[config.mk]
export PLATFORM = asap7
export DESIGN_NAME = data_path
export DESIGN_NICKNAME = d
export VERILOG_FILES = /design/src/rtl/data_path.sv
export SDC_FILE = /design/constraint.sdc
export NUM_CORES = 1
export LEC_CHECK = 0
export BUFFER_PORTS_ARGS = -buffer_cell BUFx2_ASAP7_75t_R
export CAP_MARGIN = 20
export CORE_MARGIN = 1.2
export CORE_UTILIZATION = 40
export CORNER = BC
export CTS_CLUSTER_DIAMETER = 50
export DETAILED_ROUTE_END_ITERATION = 10
export SETUP_SLACK_MARGIN = 40.0
export SYNTH_ARGS = -nofsm -noshare
export SYNTH_HDL_FRONTEND = slang
export SYNTH_SLANG_ARGS = --single-unit
[constraint.sdc]
# times in ps, capacitances in fF
create_clock -name clk -period 700 [get_ports clk]
set_input_delay 35 -clock clk [delete_from_list [all_inputs] [get_ports clk]]
set_output_delay 35 -clock clk [all_outputs]
set_load 0.5 [all_outputs]
[src/rtl/data_path.sv]
// ---------------------------------------------------------------------------
// data_path -- datapath half of the K&S multicycle processor.
//
// Holds the program counter, instruction register, a 4x16 register file,
// the 16-bit ALU and the registered status flags. The control unit drives the
// strobes and selects; this block returns the decoded instruction and flags.
// Instructions and data share one memory, so ram_addr is either the PC
// (fetch) or the address field of the current instruction (LOAD/STORE).
//
// Ports:
//   clk, rst             clock (rising edge) and asynchronous active-high reset
//   branch               PC load source: 1 = IR[4:0], 0 = PC+1
//   pc_enable            PC update strobe
//   ir_enable            IR <= data_in
//   write_reg_enable     register file write strobe
//   addr_sel             ram_addr source: 1 = IR[4:0], 0 = PC
//   c_sel                register write data: 1 = ALU result, 0 = data_in
//   operation            ALU op: 00 OR, 01 ADD, 10 SUB, 11 AND
//   flags_reg_enable     flags register load strobe
//   decoded_instruction  combinational decode of IR
//   zero_op, neg_op, unsigned_overflow, signed_overflow   registered flags
//   ram_addr, data_out, data_in                           unified memory bus
//
// Optional feature: define KS_R0_ZERO_EN to hardwire R0 to zero.
// ---------------------------------------------------------------------------

package k_and_s_pkg;
   typedef enum logic [4:0] {
      I_NOP, I_BRANCH, I_BZERO, I_BNEG, I_BOV, I_BNZERO, I_BNNEG, I_BNOV,
      I_LOAD, I_STORE, I_MOVE, I_ADD, I_SUB, I_AND, I_OR, I_HALT
   } decoded_instruction_type;
endpackage

module data_path
   import k_and_s_pkg::*;
#(
   parameter int                    ADDR_WIDTH = 5,
   parameter logic [ADDR_WIDTH-1:0] RESET_PC   = '0
) (
   input  logic                    clk,
   input  logic                    rst,
   input  logic                    branch,
   input  logic                    pc_enable,
   input  logic                    ir_enable,
   input  logic                    write_reg_enable,
   input  logic                    addr_sel,
   input  logic                    c_sel,
   input  logic [1:0]              operation,
   input  logic                    flags_reg_enable,
   output decoded_instruction_type decoded_instruction,
   output logic                    zero_op,
   output logic                    neg_op,
   output logic                    unsigned_overflow,
   output logic                    signed_overflow,
   output logic [ADDR_WIDTH-1:0]   ram_addr,
   output logic [15:0]             data_out,
   input  logic [15:0]             data_in
);

   logic [ADDR_WIDTH-1:0] pc;
   logic [15:0]           ir;
   logic [15:0]           regs [4];
   logic [1:0]            a_idx, b_idx, w_idx;
   logic [15:0]           a_val, b_val, alu_r, w_data;
   logic [16:0]           sum_ext;
   logic                  alu_zero, alu_neg, alu_uov, alu_sov;

   // IR bit 7 is not an operand field of any instruction.
   logic unused_ir_bit;
   assign unused_ir_bit = ir[7];

   // Opcode decode from the upper byte of IR; unknown opcodes behave as NOP.
   always_comb begin
      decoded_instruction = I_NOP;
      case (ir[15:8])
         8'h01: decoded_instruction = I_BRANCH;
         8'h02: decoded_instruction = I_BZERO;
         8'h03: decoded_instruction = I_BNEG;
         8'h05: decoded_instruction = I_BOV;
         8'h06: decoded_instruction = I_BNZERO;
         8'h07: decoded_instruction = I_BNNEG;
         8'h08: decoded_instruction = I_BNOV;
         8'h81: decoded_instruction = I_LOAD;
         8'h82: decoded_instruction = I_STORE;
         8'h91: decoded_instruction = I_MOVE;
         8'hA1: decoded_instruction = I_ADD;
         8'hA2: decoded_instruction = I_SUB;
         8'hA3: decoded_instruction = I_AND;
         8'hA4: decoded_instruction = I_OR;
         8'hFF: decoded_instruction = I_HALT;
         default: decoded_instruction = I_NOP;
      endcase
   end

   // Register file port selection. MOVE reads its source on both ports so
   // that an OR of the two ports passes the source value through the ALU.
   always_comb begin
      a_idx = ir[3:2];
      b_idx = ir[1:0];
      w_idx = ir[5:4];
      case (decoded_instruction)
         I_LOAD:  w_idx = ir[6:5];
         I_STORE: b_idx = ir[6:5];
         I_MOVE: begin
            a_idx = ir[1:0];
            w_idx = ir[3:2];
         end
         default: ;
      endcase
   end

   assign a_val    = regs[a_idx];
   assign b_val    = regs[b_idx];
   assign data_out = b_val;
   assign ram_addr = addr_sel ? ir[ADDR_WIDTH-1:0] : pc;

   // ALU. The 17-bit extended sum gives the carry for ADD and, for SUB,
   // bit 16 is set exactly when the unsigned subtraction borrows.
   always_comb begin
      sum_ext = '0;
      alu_r   = '0;
      alu_uov = 1'b0;
      alu_sov = 1'b0;
      case (operation)
         2'b00: alu_r = a_val | b_val;
         2'b01: begin
            sum_ext = {1'b0, a_val} + {1'b0, b_val};
            alu_r   = sum_ext[15:0];
            alu_uov = sum_ext[16];
            alu_sov = (a_val[15] == b_val[15]) && (alu_r[15] != a_val[15]);
         end
         2'b10: begin
            sum_ext = {1'b0, a_val} - {1'b0, b_val};
            alu_r   = sum_ext[15:0];
            alu_uov = sum_ext[16];
            alu_sov = (a_val[15] != b_val[15]) && (alu_r[15] != a_val[15]);
         end
         default: alu_r = a_val & b_val;
      endcase
   end

   assign alu_zero = (alu_r == 16'h0000);
   assign alu_neg  = alu_r[15];
   assign w_data   = c_sel ? alu_r : data_in;

   // PC and IR. Both sample the old IR/PC, so a combined fetch loads the word
   // addressed by the old PC while the PC advances.
   always_ff @(posedge clk or posedge rst) begin
      if (rst) begin
         pc <= RESET_PC;
         ir <= '0;
      end else begin
         if (pc_enable)
            pc <= branch ? ir[ADDR_WIDTH-1:0] : pc + ADDR_WIDTH'(1);
         if (ir_enable)
            ir <= data_in;
      end
   end

   // Register file. Writes become visible on the read ports next cycle.
   always_ff @(posedge clk or posedge rst) begin
      if (rst) begin
         for (int i = 0; i < 4; i++)
            regs[i] <= '0;
      end else if (write_reg_enable) begin
`ifdef KS_R0_ZERO_EN
         if (w_idx != 2'd0)
            regs[w_idx] <= w_data;
`else
         regs[w_idx] <= w_data;
`endif
      end
   end

   // Status flags, loaded only on request so LOAD leaves them untouched.
   always_ff @(posedge clk or posedge rst) begin
      if (rst) begin
         zero_op           <= 1'b0;
         neg_op            <= 1'b0;
         unsigned_overflow <= 1'b0;
         signed_overflow   <= 1'b0;
      end else if (flags_reg_enable) begin
         zero_op           <= alu_zero;
         neg_op            <= alu_neg;
         unsigned_overflow <= alu_uov;
         signed_overflow   <= alu_sov;
      end
   end

endmodule
[asap7_excerpts/config.mk]
# From asap7/config.mk (excerpt)
# The design's config.mk overrides what is set with ?=.
export DONT_USE_CELLS          = *x1p*_ASAP7* *xp*_ASAP7*
export DONT_USE_CELLS          += SDF* ICG*
export MIN_ROUTING_LAYER       ?= M2
export MIN_CLK_ROUTING_LAYER   ?= M4
export MAX_ROUTING_LAYER       ?= M7
[asap7_excerpts/tech.lef]
# From asap7/lef/asap7_tech_1x_201209.lef (excerpt)
LAYER M2
  TYPE ROUTING ;
  DIRECTION HORIZONTAL ;
  WIDTH 0.018 ;
  PITCH 0.045 0.036 ;
END M2
LAYER M3
  TYPE ROUTING ;
  DIRECTION VERTICAL ;
  PITCH 0.036 ;
  WIDTH 0.018 ;
END M3
LAYER M4
  TYPE ROUTING ;
  DIRECTION HORIZONTAL ;
  PITCH 0.048 ;
  WIDTH 0.024 ;
END M4
LAYER M5
  TYPE ROUTING ;
  DIRECTION VERTICAL ;
  PITCH 0.048 ;
  WIDTH 0.024 ;
END M5
LAYER M6
  TYPE ROUTING ;
  DIRECTION HORIZONTAL ;
  PITCH 0.064 ;
  WIDTH 0.032 ;
END M6
LAYER M7
  TYPE ROUTING ;
  DIRECTION VERTICAL ;
  PITCH 0.064 ;
  WIDTH 0.032 ;
  TYPE ROUTING ;
  DIRECTION VERTICAL ;
END M7
# From asap7/lef/asap7sc7p5t_28_R_1x_220121a.lef (excerpt)
SITE asap7sc7p5t
  CLASS CORE ;
  SIZE 0.054 BY 0.270 ;
END asap7sc7p5t
[asap7_excerpts/setRC.tcl]
# From asap7/setRC.tcl (excerpt)
# kohm/um and fF/um, for estimates until the routed wires are extracted.
set_layer_rc -layer M2 -resistance 4.62311E-02 -capacitance 1.84542E-01
set_layer_rc -layer M3 -resistance 3.63251E-02 -capacitance 1.53955E-01
set_layer_rc -layer M4 -resistance 2.03083E-02 -capacitance 1.89434E-01
set_layer_rc -layer M5 -resistance 1.93005E-02 -capacitance 1.71593E-01
set_layer_rc -layer M6 -resistance 1.18619E-02 -capacitance 1.76146E-01
set_layer_rc -layer M7 -resistance 1.25311E-02 -capacitance 1.47030E-01
set_wire_rc -signal -resistance 3.23151E-02 -capacitance 1.73323E-01
set_wire_rc -clock -resistance 5.13971E-02 -capacitance 1.44549E-01
[asap7_excerpts/cells.lib]
/* Parts of the Liberty data used for synthesis and timing (excerpt, values as in the source).
   Cells: for some kinds of gate, the type with the most total area after synthesis of the first
   run. Some cells of the worst setup path after synthesis of the first run are included. Delay
   tables are given for some arcs of that path, cut to the rows and columns near its slews and
   loads. Of an arc's conditions, only those that set its delay on the path are kept. Further tables
   are examples, with their first few index points only. Units and nominal conditions, the same in
   each file, are given once. Everything else is left out. */
/* asap7/lib/NLDM/asap7sc7p5t_AO_RVT_FF_nldm_211120.lib.gz */
library (asap7sc7p5t_AO_RVT_FF_nldm_211120) {
  delay_model : table_lookup;
  capacitive_load_unit (1,ff);
  leakage_power_unit : "1pW";
  time_unit : "1ps";
  voltage_unit : "1V";
  input_threshold_pct_fall : 50;
  input_threshold_pct_rise : 50;
  nom_temperature : 0;
  nom_voltage : 0.77;
  output_threshold_pct_fall : 50;
  output_threshold_pct_rise : 50;
  slew_lower_threshold_pct_fall : 10;
  slew_lower_threshold_pct_rise : 10;
  slew_upper_threshold_pct_fall : 90;
  slew_upper_threshold_pct_rise : 90;
  operating_conditions (PVT_0P77V_0C) {
    process : 1;
    temperature : 0;
    voltage : 0.77;
  }
  lu_table_template (delay_template_7x7_x1) {
    variable_1 : input_net_transition;
    variable_2 : total_output_net_capacitance;
  }
  cell (AO21x1_ASAP7_75t_R) {
    area : 0.08748;
    leakage_power () {
      value : 82.0151;
    }
    pin (Y) {
      direction : output;
      function : "(A1 * A2) + (B)";
      max_capacitance : 46.08;
    }
    pin (A1) {
      direction : input;
      capacitance : 0.620008;
    }
    pin (A2) {
      direction : input;
      capacitance : 0.634173;
    }
    pin (B) {
      direction : input;
      capacitance : 0.634463;
    }
  }
  cell (AO32x1_ASAP7_75t_R) {
    area : 0.11664;
    pin (Y) {
      direction : output;
      function : "(A1 * A2 * A3) + (B1 * B2)";
      max_capacitance : 46.08;
      timing () {
        related_pin : "A3";
        timing_sense : positive_unate;
        timing_type : combinational;
        when : "(A1 * A2 * B1 * !B2)";
        cell_fall (delay_template_7x7_x1) {
          index_1 ("5, 10, 20");
          index_2 ("0.72, 1.44, 2.88");
          values ( \
            "21.8081, 24.2785, 28.3827", \
            "22.9858, 25.4616, 29.5861", \
            "25.3954, 27.8719, 31.988" \
          );
        }
      }
    }
    pin (A1) {
      direction : input;
      capacitance : 0.555933;
    }
    pin (A2) {
      direction : input;
      capacitance : 0.469737;
    }
    pin (A3) {
      direction : input;
      capacitance : 0.517448;
    }
    pin (B1) {
      direction : input;
      capacitance : 0.485909;
    }
    pin (B2) {
      direction : input;
      capacitance : 0.443089;
    }
  }
}
/* asap7/lib/NLDM/asap7sc7p5t_INVBUF_RVT_FF_nldm_220122.lib.gz */
library (asap7sc7p5t_INVBUF_RVT_FF_nldm_211120) {
  lu_table_template (delay_template_7x7_x1) {
    variable_1 : input_net_transition;
    variable_2 : total_output_net_capacitance;
  }
  cell (BUFx3_ASAP7_75t_R) {
    area : 0.08748;
    pin (Y) {
      direction : output;
      function : "A";
      max_capacitance : 92.16;
      timing () {
        related_pin : "A";
        timing_sense : positive_unate;
        timing_type : combinational;
        cell_fall (delay_template_7x7_x1) {
          index_1 ("5, 10, 20");
          index_2 ("2.88, 5.76");
          values ( \
            "13.7857, 16.5021", \
            "15.4008, 18.1104", \
            "18.4813, 21.196" \
          );
        }
      }
    }
    pin (A) {
      direction : input;
      capacitance : 0.693513;
    }
  }
}
/* asap7/lib/NLDM/asap7sc7p5t_SIMPLE_RVT_FF_nldm_211120.lib.gz */
library (asap7sc7p5t_SIMPLE_RVT_FF_nldm_250407) {
  lu_table_template (delay_template_7x7) {
    variable_1 : input_net_transition;
    variable_2 : total_output_net_capacitance;
  }
  cell (AND2x2_ASAP7_75t_R) {
    area : 0.08748;
    cell_leakage_power : 91.3895;
    leakage_power () {
      value : 91.3895;
    }
    pin (Y) {
      direction : output;
      function : "(A * B)";
      max_capacitance : 92.16;
    }
    pin (A) {
      direction : input;
      capacitance : 0.565527;
    }
    pin (B) {
      direction : input;
      capacitance : 0.577011;
    }
  }
  cell (FAx1_ASAP7_75t_R) {
    area : 0.20412;
    pin (CON) {
      direction : output;
      function : "(!A * !B) + (!A * !CI) + (!B * !CI)";
      max_capacitance : 46.08;
      timing () {
        related_pin : "CI";
        timing_sense : negative_unate;
        timing_type : combinational;
        when : "(!A * B)";
        cell_rise (delay_template_7x7) {
          index_1 ("10, 20, 40");
          index_2 ("0.72, 1.44, 2.88");
          values ( \
            "14.9002, 18.8075, 26.4331", \
            "17.9819, 21.8717, 29.5052", \
            "23.0376, 27.7676, 35.8551" \
          );
        }
      }
    }
    pin (SN) {
      direction : output;
      function : "(A * B * !CI) + (A * !B * CI) + (!A * B * CI) + (!A * !B * !CI)";
      max_capacitance : 46.08;
    }
    pin (A) {
      direction : input;
      capacitance : 2.04328;
    }
    pin (B) {
      direction : input;
      capacitance : 2.24198;
    }
    pin (CI) {
      direction : input;
      capacitance : 1.65129;
    }
  }
  cell (OR2x2_ASAP7_75t_R) {
    area : 0.08748;
    pin (Y) {
      direction : output;
      function : "(A) + (B)";
      max_capacitance : 92.16;
      timing () {
        related_pin : "B";
        timing_sense : positive_unate;
        timing_type : combinational;
        cell_rise (delay_template_7x7) {
          index_1 ("10, 20, 40");
          index_2 ("1.44, 2.88");
          values ( \
            "15.043, 17.3886", \
            "17.8193, 20.1622", \
            "21.6832, 24.0893" \
          );
        }
      }
    }
    pin (A) {
      direction : input;
      capacitance : 0.574119;
    }
    pin (B) {
      direction : input;
      capacitance : 0.572042;
    }
  }
}
/* asap7/lib/NLDM/asap7sc7p5t_SEQ_RVT_FF_nldm_220123.lib */
library (asap7sc7p5t_SEQ_RVT_FF_nldm_220123) {
  lu_table_template (delay_template_7x7) {
    variable_1 : input_net_transition;
    variable_2 : total_output_net_capacitance;
  }
  power_lut_template (passive_power_template_7x1) {
    variable_1 : input_transition_time;
  }
  cell (DFFASRHQNx1_ASAP7_75t_R) {
    area : 0.37908;
    leakage_power () {
      value : 190.671;
    }
    pin (QN) {
      direction : output;
      function : "IQN";
      max_capacitance : 46.08;
      timing () {
        related_pin : "CLK";
        timing_sense : non_unate;
        timing_type : rising_edge;
        cell_rise (delay_template_7x7) {
          index_1 ("5, 10");
          index_2 ("2.88, 5.76");
          values ( \
            "46.3054, 55.9834", \
            "47.8334, 57.5094" \
          );
        }
      }
    }
    pin (CLK) {
      direction : input;
      capacitance : 0.503152;
      internal_power () {
        when : "(!D * !RESETN * !SETN * !QN)";
        rise_power (passive_power_template_7x1) {
          index_1 ("5, 10, 20");
          values ( \
            "0.3345, 0.32966, 0.324972" \
          );
        }
      }
    }
    pin (D) {
      direction : input;
      capacitance : 0.623429;
    }
    pin (RESETN) {
      direction : input;
      capacitance : 0.802909;
    }
    pin (SETN) {
      direction : input;
      capacitance : 1.16446;
    }
    ff (IQN,IQNN) {
      clear : "!SETN";
      clocked_on : "CLK";
      next_state : "!D";
      preset : "!RESETN";
    }
  }
}
Word-level counts from Yosys, hierarchy flattened --
Cells that the tools add are included.
Operators by class: $add $sub $neg 3, $mul 0, divide/modulo/power cells 0, magnitude comparators 4, equality and inequality tests 24, shift-type cells 0, mux-type cells 19, bitwise operators 5, reductions and logical operators 5
Operator list (count):
- 2-to-1 mux 16 bit | 6
- binary-select mux 16 bit (select 2 bit) | 2
- bitwise mux 64 bit | 1
- equality test 8 bit, second input constant | 8
- case mux 4 bit (15 select lines) | 1
- case mux 16 bit (3 select lines) | 1
- demux 16 bit (select 2 bit) | 1
- equality test 8 x 3 -> 1 bit, second input constant | 3
- adder 16 x 16 -> 17 bit | 1
- subtractor 16 x 16 -> 17 bit | 1
- AND 16 bit | 1
- equality test 8 x 2 -> 1 bit, second input constant | 2
- logical NOT 16 bit | 1
- OR 16 bit | 1
- equality test 5 x 4 -> 1 bit, second input constant | 3
- 2-to-1 mux 5 bit | 2
- greater-or-equal comparator 3 bit, second input constant | 3
- NOT 2 -> 3 bit | 3
- equality test 8 x 1 -> 1 bit, second input constant | 1
- equality test 8 x 4 -> 1 bit, second input constant | 1
- adder 5 x 1 -> 5 bit, second input constant | 1
- 2-to-1 mux 2 bit | 2
- case mux 1 bit (2 select lines) | 2
- case mux 2 bit (2 select lines) | 1
- other kinds (7) | 11
Word-level totals: bits in registers 89, latch bits 0, memory bits (writable) 0, bits in read-only memories 0, output and inout port bits 30, memories kept 0

Depth between registers and ports, before layout --
Gate-level depths: netlist of the first run.
word-level depth 12, gate-level depth with buffers 22

Worst setup path before layout of the first run --
No wires, ideal clock.
kind register to register, start point reg ir[14], end point reg regs[15] in the netlist's numbering, setup time 15.2 ps, arrival time 490.8 ps, required time 684.8 ps, slack 194.0 ps, cell stages (with the launch flop) 22, clock period less this slack 506.0 ps, cells stage by stage DFFASRHQNx1 -> AND4x1 -> AND5x2 -> OR2x2 -> BUFx6f -> BUFx6f -> AND4x1 -> AO32x1 -> BUFx3 -> XNOR2x2 -> AO221x1 -> AO32x1 -> OA21x2 -> AO21x1 -> BUFx2 -> FAx1 -> AND2x2 -> OR3x1 -> AND2x2 -> AO32x1 -> BUFx3 -> AOI21x1
Between the ends: longest elaborated chain between the ends 12
Ends and longest elaborated chain:
- start: declaration | line 61 | logic [15:0] ir;
- start signal: assignment | line 156 | ir <= data_in;
- equality test 8 bit (tied with other cells) | line 75 | case (ir[15:8])
- case mux 4 bit (15 select lines) * | line 75
- equality test 5 x 4 -> 1 bit | line 101 | case (decoded_instruction)
- 2-to-1 mux 2 bit | line 101
- NOT 2 -> 3 bit, on equally long branches | line 112, 113
- binary-select mux 16 bit (select 2 bit), on equally long branches | line 112, 113
- 2-to-1 mux 16 bit, on equally long branches (2 in a row) | line 112, 113
- subtractor 16 x 16 -> 17 bit (tied with other cells) | line 133 | sum_ext = {1'b0, a_val} - {1'b0, b_val};
- case mux 16 bit (3 select lines) | line 124 | case (operation)
- 2-to-1 mux 16 bit | line 144 | assign w_data = c_sel ? alu_r : data_in;
- bitwise mux 64 bit * | line 170 | regs[w_idx] <= w_data;
- end signal: indexed assignment | line 170
- end: declaration | line 62 | logic [15:0] regs [4];
Every way passes the cells marked *; elsewhere a longest branch is shown, timed or not. The select of a mux whose other input is x is not followed. A chain may end at the register's enable or synchronous reset.

Worst setup path in the final report of the first run --
start point reg ir[10], end point reg regs[47] in the netlist's numbering
The elaborated chain is that of the path after synthesis.

Cells and area after synthesis of the first run, for the excerpt's cell types --
Cells by type:
- DFFASRHQNx1 | count 88, total area 33.359 um^2
- AO21x1 | count 129, total area 11.285 um^2
- AND2x2 | count 100, total area 8.748 um^2
- OR2x2 | count 48, total area 4.199 um^2
- AO32x1 | count 35, total area 4.082 um^2
- BUFx3 | count 15, total area 1.312 um^2
- FAx1 | count 3, total area 0.612 um^2
- types not in the excerpt (44) | count 769, total area 77.697 um^2
- all cells | count 1187, total area 141.295 um^2

Worst setup path after synthesis of the first run, arc by arc --
No wires, ideal clock.
Launch: kind register to register, clock arrival at the launching flip-flop 0.0 ps
Arcs:
- DFFASRHQNx1 | arc CLK->QN, transitions rise->rise, input transition 0.0 ps, load capacitance 5.07 fF, arc delay 52.1 ps, arrival at the output 52.1 ps
- AND4x1 | arc D->Y, transitions rise->rise, input transition 39.9 ps, load capacitance 1.65 fF, arc delay 28.3 ps, arrival at the output 80.4 ps
- AND5x2 | arc E->Y, transitions rise->rise, input transition 16.5 ps, load capacitance 10.09 fF, arc delay 44.4 ps, arrival at the output 124.8 ps
- OR2x2 | arc B->Y, transitions rise->rise, input transition 37.5 ps, load capacitance 1.33 fF, arc delay 21.0 ps, arrival at the output 145.8 ps
- BUFx6f | arc A->Y, transitions rise->rise, input transition 8.5 ps, load capacitance 7.85 fF, arc delay 15.0 ps, arrival at the output 160.8 ps
- BUFx6f | arc A->Y, transitions rise->rise, input transition 11.2 ps, load capacitance 5.97 fF, arc delay 14.9 ps, arrival at the output 175.7 ps
- AND4x1 | arc B->Y, transitions rise->rise, input transition 9.4 ps, load capacitance 0.44 fF, arc delay 20.0 ps, arrival at the output 195.7 ps
- AO32x1 | arc B2->Y, transitions rise->rise, input transition 8.8 ps, load capacitance 0.69 fF, arc delay 17.3 ps, arrival at the output 213.0 ps
- BUFx3 | arc A->Y, transitions rise->rise, input transition 9.8 ps, load capacitance 4.73 fF, arc delay 16.6 ps, arrival at the output 229.6 ps
- XNOR2x2 | arc B->Y, transitions rise->fall, input transition 12.7 ps, load capacitance 7.58 fF, arc delay 35.5 ps, arrival at the output 265.0 ps
- AO221x1 | arc B2->Y, transitions fall->fall, input transition 23.4 ps, load capacitance 0.47 fF, arc delay 23.7 ps, arrival at the output 288.7 ps
- AO32x1 | arc A2->Y, transitions fall->fall, input transition 7.7 ps, load capacitance 2.45 fF, arc delay 26.2 ps, arrival at the output 314.8 ps
- OA21x2 | arc B->Y, transitions fall->fall, input transition 16.8 ps, load capacitance 0.61 fF, arc delay 15.0 ps, arrival at the output 329.8 ps
- AO21x1 | arc A1->Y, transitions fall->fall, input transition 6.5 ps, load capacitance 0.58 fF, arc delay 14.3 ps, arrival at the output 344.1 ps
- BUFx2 | arc A->Y, transitions fall->fall, input transition 6.5 ps, load capacitance 3.58 fF, arc delay 17.0 ps, arrival at the output 361.2 ps
- FAx1 | arc CI->CON, transitions fall->rise, input transition 12.1 ps, load capacitance 0.68 fF, arc delay 15.4 ps, arrival at the output 376.5 ps
- FAx1 | arc CON->SN, transitions rise->fall, input transition 27.3 ps, load capacitance 0.58 fF, arc delay 11.4 ps, arrival at the output 387.9 ps
- AND2x2 | arc B->Y, transitions fall->fall, input transition 21.8 ps, load capacitance 0.65 fF, arc delay 18.0 ps, arrival at the output 405.8 ps
- OR3x1 | arc C->Y, transitions fall->fall, input transition 5.7 ps, load capacitance 1.59 fF, arc delay 22.9 ps, arrival at the output 428.7 ps
- AND2x2 | arc B->Y, transitions fall->fall, input transition 13.0 ps, load capacitance 0.51 fF, arc delay 15.1 ps, arrival at the output 443.8 ps
- AO32x1 | arc A3->Y, transitions fall->fall, input transition 5.3 ps, load capacitance 0.69 fF, arc delay 21.8 ps, arrival at the output 465.6 ps
- BUFx3 | arc A->Y, transitions fall->fall, input transition 8.7 ps, load capacitance 4.51 fF, arc delay 16.5 ps, arrival at the output 482.1 ps
- AOI21x1 | arc A2->Y, transitions fall->rise, input transition 10.8 ps, load capacitance 0.62 fF, arc delay 8.6 ps, arrival at the output 490.8 ps
End of the path: arrival time 490.8 ps, required time 684.8 ps, slack 194.0 ps

==> flow_summary.json, run 1 <==
{
  "pre_cts_slack_ps": 94.5,
  "vias_per_cell": 8.41,
  "ys.flop_type": "DFFASRHQNx1",
  "fin_tns_setup_ps": 0,
  "grt_max_degree": 62,
  "yosysWarnings": 1,
  "path_clk_slew_ps": 24,
  "fin_crit_sh_pct": 89.7,
  "syn_area_per_cell_sq_um": 0.119,
  "arrival_ps": 666,
  "die_x_microns": 21.2,
  "layout-drive-gt1-share_pct": 32.2,
  "ys_seq_elements": 88,
  "n_fill_cell": 1827,
  "critical_path_required_ps": 738,
  "cts_setup_buffers": 0,
  "maxSlewViolCount": 0,
  "tritoncts": "built",
  "wl_m4_microns": 423,
  "htreeDepth": 3,
  "mostFrequentLayoutCells": "AO21x1, INVx1, AND2x2",
  "relSlewSlack_pct": 48.0,
  "die_area_sq_um": 449,
  "grt_use_total_pct": 10.4,
  "port-buffer-count": 55,
  "hold_viol": 0,
  "setup_violations": 0,
  "hold_ws_ps": 2.28,
  "first_pass_iters": 4,
  "drt_iter0_markers": 302,
  "wl_microns": 3990,
  "final_util_pct": 42.5,
  "setup_slack_ps": 72.4,
  "hpwl_microns": 3040,
  "period_needed_ps": 628,
  "crit_type": "reg2reg",
  "fin_nets": 1298,
  "finClkSkew_ps": 5.40,
  "cts_sinks": 88,
  "cts_buffers": 9,
  "clockRootBuffer": "BUFx4",
  "wl_per_cell_microns": 2.83,
  "peakVddDrop_uv": 1870,
  "insertion_delay_ps": 53,
  "async_flop_share_pct": 100,
  "postLayoutCellArea_sq_um": 148,
  "ys_seq_area_share_pct": 23.6,
  "start_util_pct": 40.5,
  "place_area_sq_um": 146,
  "synth.distinct_cells": 51,
  "pwr_density_cell_mw_per_mm2": 8790,
  "rows": 69,
  "run_status": "finished clean",
  "layout_commonest_cell": "AO21x1",
  "coreArea_sq_um": 349,
  "critPathCaptureType": "register",
  "hp-class": "in2reg",
  "cts.repair.resized": 0,
  "synth_area_sq_um": 141,
  "num_vias": 11871,
  "drtAntennaViolNets": 0,
  "max_freq_ghz": 1.59,
  "route.m3.wl_microns": 1940,
  "drt-m2-wl_microns": 1530,
  "grt_overflow": 0,
  "grt_pass1_vias": 10040,
  "clk_path_buf_depth": 2,
  "cp-start-kind": "register",
  "io_pins": 57,
  "syn_to_final_growth_pct": 4.91,
  "die_h_microns": 21.2,
  "grt_pass1_wl_microns": 5890,
  "worst_pin_slew_ps": 166,
  "power_leakage_nw": 84.5,
  "syn_inst": 1187,
  "critical_path.max_fanout": 32,
  "max_cap_violations": 0,
  "gp_congestion": 0.600,
  "drc": 0,
  "rsz0062_at_grt": "no",
  "antennaDiodeCount": 0
}
[power by group]
| group | leakage [nW] | total (mW) | internal [mW] | switching (mW) |
|---|---|---|---|---|
| clock network | 1.32 | 0.122 | 0.0474 | 0.0745 |
| registers | 10.3 | 0.311 | 0.248 | 0.0625 |
| logic | 72.9 | 0.870 | 0.417 | 0.452 |
[Yosys cell counts, types with 4 or more instances]
library cell / number / area, sq um
AO21x1: 129 / 11.3
INVx1: 102 / 4.46
AND2x2: 100 / 8.75
DFFASRHQNx1: 88 / 33.4
NAND2x1: 78 / 6.82
OA21x2: 78 / 7.96
OR3x1: 62 / 5.42
BUFx2: 58 / 4.23
NOR2x1: 58 / 5.07
OR2x2: 48 / 4.20
AND3x1: 42 / 3.67
AO32x1: 35 / 4.08
AND4x1: 30 / 3.06
AOI21x1: 25 / 2.92
OAI21x1: 23 / 2.68
OA211x2: 21 / 2.45
XNOR2x2: 19 / 3.05
AO221x1: 16 / 2.33
BUFx3: 15 / 1.31
MAJx2: 14 / 1.84
AOI211x1: 13 / 2.27
AO22x1: 10 / 1.31
AOI22x1: 10 / 1.46
NAND3x1: 10 / 1.60
BUFx6f: 9 / 1.31
OR4x1: 9 / 0.919
AND5x1: 8 / 0.933
AOI221x1: 8 / 1.63
INVx2: 6 / 0.350
NOR3x1: 6 / 0.962
OR3x2: 6 / 0.612
AO211x2: 5 / 1.17
OAI22x1: 5 / 0.729
AO22x2: 4 / 0.583
OA22x2: 4 / 0.583
OR5x1: 4 / 0.467
[per-stage QoR]
stage	power, mW	cells
after global placement	1.17	1390
after CTS	1.29	1408
final	1.30	1411
after detailed placement	1.17	1390
after floorplan	1.08	1274
after global routing	1.34	1411
[worst max-delay path, cell delays in order, from the launching register on]
cell,delay [ps]
DFFASRHQNx1,65
AND4x1,33
AND5x2,66
NAND2x2,45
NAND2x2,42
AO32x1,46
XNOR2x2,35
OA211x2,29
AO21x1,31
OA21x2,23
AO21x1,24
FAx1,31
AND2x2,19
OR3x1,24
AND2x2,16
AO32x1,37
AOI21x1,13
[repair_timing]
action / CTS / global route
hold buffers: 2 / 3
hold endpoints to repair: 2 / 3
endpoints found under the setup margin: 0 / 0
[metal layers]
layer | up-vias | global-route usage [%]
M1 | 4299 | -
M2 | 6614 | 25.6
M3 | 882 | 20.6
M4 | 74 | 2.26
M5 | 2 | 2.21
M6 | 0 | 0
M7 | - | 0
[cell families after synthesis]
logic type	count (synthesis)	share of synthesized area [%]
simple gates	468	31.0
compound gates	395	32.1
buf+inv	194	8.89
flops	88	23.6
xor+xnor	23	2.62
fa+ha+maj	17	1.73
other cells	2	0.0619
[area by class of cell]
type / instances / area (sq um) / area share, %
Tap cell: 138 / 4.02 / 2.71
Inverter: 108 / 4.83 / 3.26
Timing Repair Buffer: 69 / 5.16 / 3.48
Multi-Input combinational cell: 903 / 95.3 / 64.3
Tie cell: 89 / 3.89 / 2.63
Clock buffer: 11 / 1.22 / 0.826
Sequential cell: 88 / 33.4 / 22.5
Clock inverter: 5 / 0.467 / 0.315
[flip-flops by register name, indices dropped and copies added (netlist names)]
| name | count |
|---|---|
| unsigned_overflow | 1 |
| signed_overflow | 1 |
| regs | 64 |
| neg_op | 1 |
| ir | 15 |
| zero_op | 1 |
| pc | 5 |
[worst paths after layout]
kind                                  start                end  slack (ps)  cells after the start
max in group asynchronous               rst           regs[57]         588                      3
min in group asynchronous               rst              ir[4]           3                      2
hold reg to reg                      neg_op             neg_op          41                      1
setup / recovery                     ir[10]           regs[47]          72                     16
setup reg to reg                     ir[10]           regs[47]          72                     16
hold / removal             flags_reg_enable  unsigned_overflow           2                      2
No activity file was read; power rests on OpenSTA's default activity.
==> run 2, diff against run 1 <==
==> constraint.sdc (replaced) <==
# times in ps, capacitances in fF
create_clock -name clk -period 700 [get_ports clk]
set_input_delay 105 -clock clk [delete_from_list [all_inputs] [get_ports clk]]
set_output_delay 105 -clock clk [all_outputs]
set_load 0.5 [all_outputs]
==> flow_summary.json, run 2 (synthesis gave the netlist of run 1 again) <==
{
  "critical_path_required_ps": 739,
  "clk_path_buf_depth": 2,
  "wl_per_cell_microns": 2.83,
  "start_util_pct": 40.5,
  "grt_pass1_wl_microns": 5890,
  "setup_violations": 0,
  "syn_to_final_growth_pct": 4.65,
  "wl_m4_microns": 402,
  "power_leakage_nw": 84.3,
  "fin_nets": 1293,
  "dp_cells": 1390,
  "vias_per_cell": 8.32,
  "drtAntennaViolNets": 0,
  "power_mw": 1.30,
  "num_vias": 11694,
  "maxSlewViolCount": 0,
  "hpwl_microns": 3040,
  "die_h_microns": 21.2,
  "mostFrequentLayoutCells": "AO21x1, INVx1, AND2x2",
  "max_freq_ghz": 1.60,
  "cp-start-kind": "register",
  "largest_reg_flops": 64,
  "instances_no_fill": 1406,
  "die_area_sq_um": 449,
  "die_x_microns": 21.2,
  "critical-path-max-stage-delay_ps": 66,
  "layout_commonest_cell": "AO21x1",
  "hold_viol": 0,
  "drc": 0,
  "coreArea_sq_um": 349,
  "hp-class": "reg2reg",
  "drt-m2-wl_microns": 1560,
  "critPathBufInv": 0,
  "htreeDepth": 3,
  "cts_sinks": 88,
  "max_cap_violations": 0,
  "grt_pass1_vias": 10038,
  "insertion_delay_ps": 53,
  "largest_register": "regs",
  "io_pins": 57,
  "grt_max_degree": 62,
  "peakVddDrop_uv": 1870,
  "ctsHoldBuffers": 0,
  "top_regs": "regs: 64 flops, ir: 15 flops, pc: 5 flops",
  "arrival_ps": 665,
  "antennaDiodeCount": 0,
  "period_needed_ps": 627,
  "rows": 69,
  "pwr_density_cell_mw_per_mm2": 8800,
  "critPathCaptureType": "register",
  "fin_tns_setup_ps": 0,
  "gp_congestion": 0.600,
  "crit_type": "reg2reg",
  "drt_iter0_markers": 260,
  "path_clk_slew_ps": 24,
  "port-buffer-count": 55,
  "cts_setup_buffers": 0,
  "n_fill_cell": 1826,
  "finClkSkew_ps": 5.68,
  "hold_ws_ps": 40.6,
  "worst_pin_slew_ps": 166,
  "relSlewSlack_pct": 48.2,
  "critical_path.max_fanout": 32,
  "grt_overflow": 0,
  "clockRootBuffer": "BUFx4",
  "crit_family": "simple AND/OR/NAND/NOR gates",
  "rsz0062_at_grt": "no",
  "route.m3.wl_microns": 1930,
  "run_status": "finished clean",
  "crit_path_cell_trace": "AND4x1, AND5x2, NAND2x2, NAND2x2, AO32x1, XNOR2x2, OA211x2, AO21x1, OA21x2, AO21x1, FAx1, AND2x2, OR3x1, AND2x2, AO32x1, AOI21x1",
  "layout-drive-gt1-share_pct": 31.9,
  "wl_microns": 3980,
  "crit_slowest_cell": "AND5x2",
  "cts.repair.resized": 0,
  "tritoncts": "built",
  "cts_buffers": 9,
  "first_pass_iters": 4,
  "grt_use_total_pct": 10.4,
  "fin_crit_sh_pct": 89.5,
  "final_util_pct": 42.4
}
run 2: final timing paths:
kind | startpoint | to | slack, ps | cells past startpoint
setup / recovery | ir[10] | regs[47] | 73 | 16
hold reg to reg | neg_op | neg_op | 41 | 1
setup reg to reg | ir[10] | regs[47] | 73 | 16
hold / removal | neg_op | neg_op | 41 | 1
max in group asynchronous | rst | regs[57] | 516 | 3
min in group asynchronous | rst | ir[4] | 73 | 2
run 2: area by class of cell:
class | instances | area (sq um) | area share, %
multi-input cells | 903 | 95.3 | 64.4
tie cells | 89 | 3.89 | 2.63
flip-flops and latches | 88 | 33.4 | 22.6
well taps | 138 | 4.02 | 2.72
inverters | 108 | 4.83 | 3.26
repair buffers | 64 | 4.80 | 3.24
clock buffers | 11 | 1.22 | 0.828
clock inverters | 5 | 0.467 | 0.316
run 2: per-layer routing:
metal,up-vias,track usage (%),part of all wire [%]
M1,4289,-,-
M2,6505,25.6,39
M3,824,20.6,48
M4,74,2.26,10
M5,2,2.23,2.4
M6,0,0,0
M7,-,0,0
run 2: report_power, final:
part	internal (mW)	total [mW]	switching, mW
sequential	0.248	0.311	0.0626
combinational	0.417	0.869	0.452
clock	0.0474	0.122	0.0742
total	0.712	1.30	0.588
run 2: worst reg2reg max path, delay by kind of cell, from the launching register on:
| kind | cells | stage delay, ps |
|---|---|---|
| DFF | 1 | 65 |
| adders and majority gates | 1 | 32 |
| xor gates and xnor gates | 1 | 37 |
| AOI/OAI and AO/OA | 7 | 207 |
| and+or+nand+nor | 7 | 272 |
run 2: stage by stage:
| step | area (sq um) | worst slack (ps) |
|---|---|---|
| 4_1_cts | 148 | 89.9 |
| 6_report | 148 | 73.2 |
| 3_5_place_dp | 146 | 94.5 |
| 2_1_floorplan | 145 | 194 |
| 5_1_grt | 148 | 58.1 |
| 3_3_place_gp | 146 | 101 |
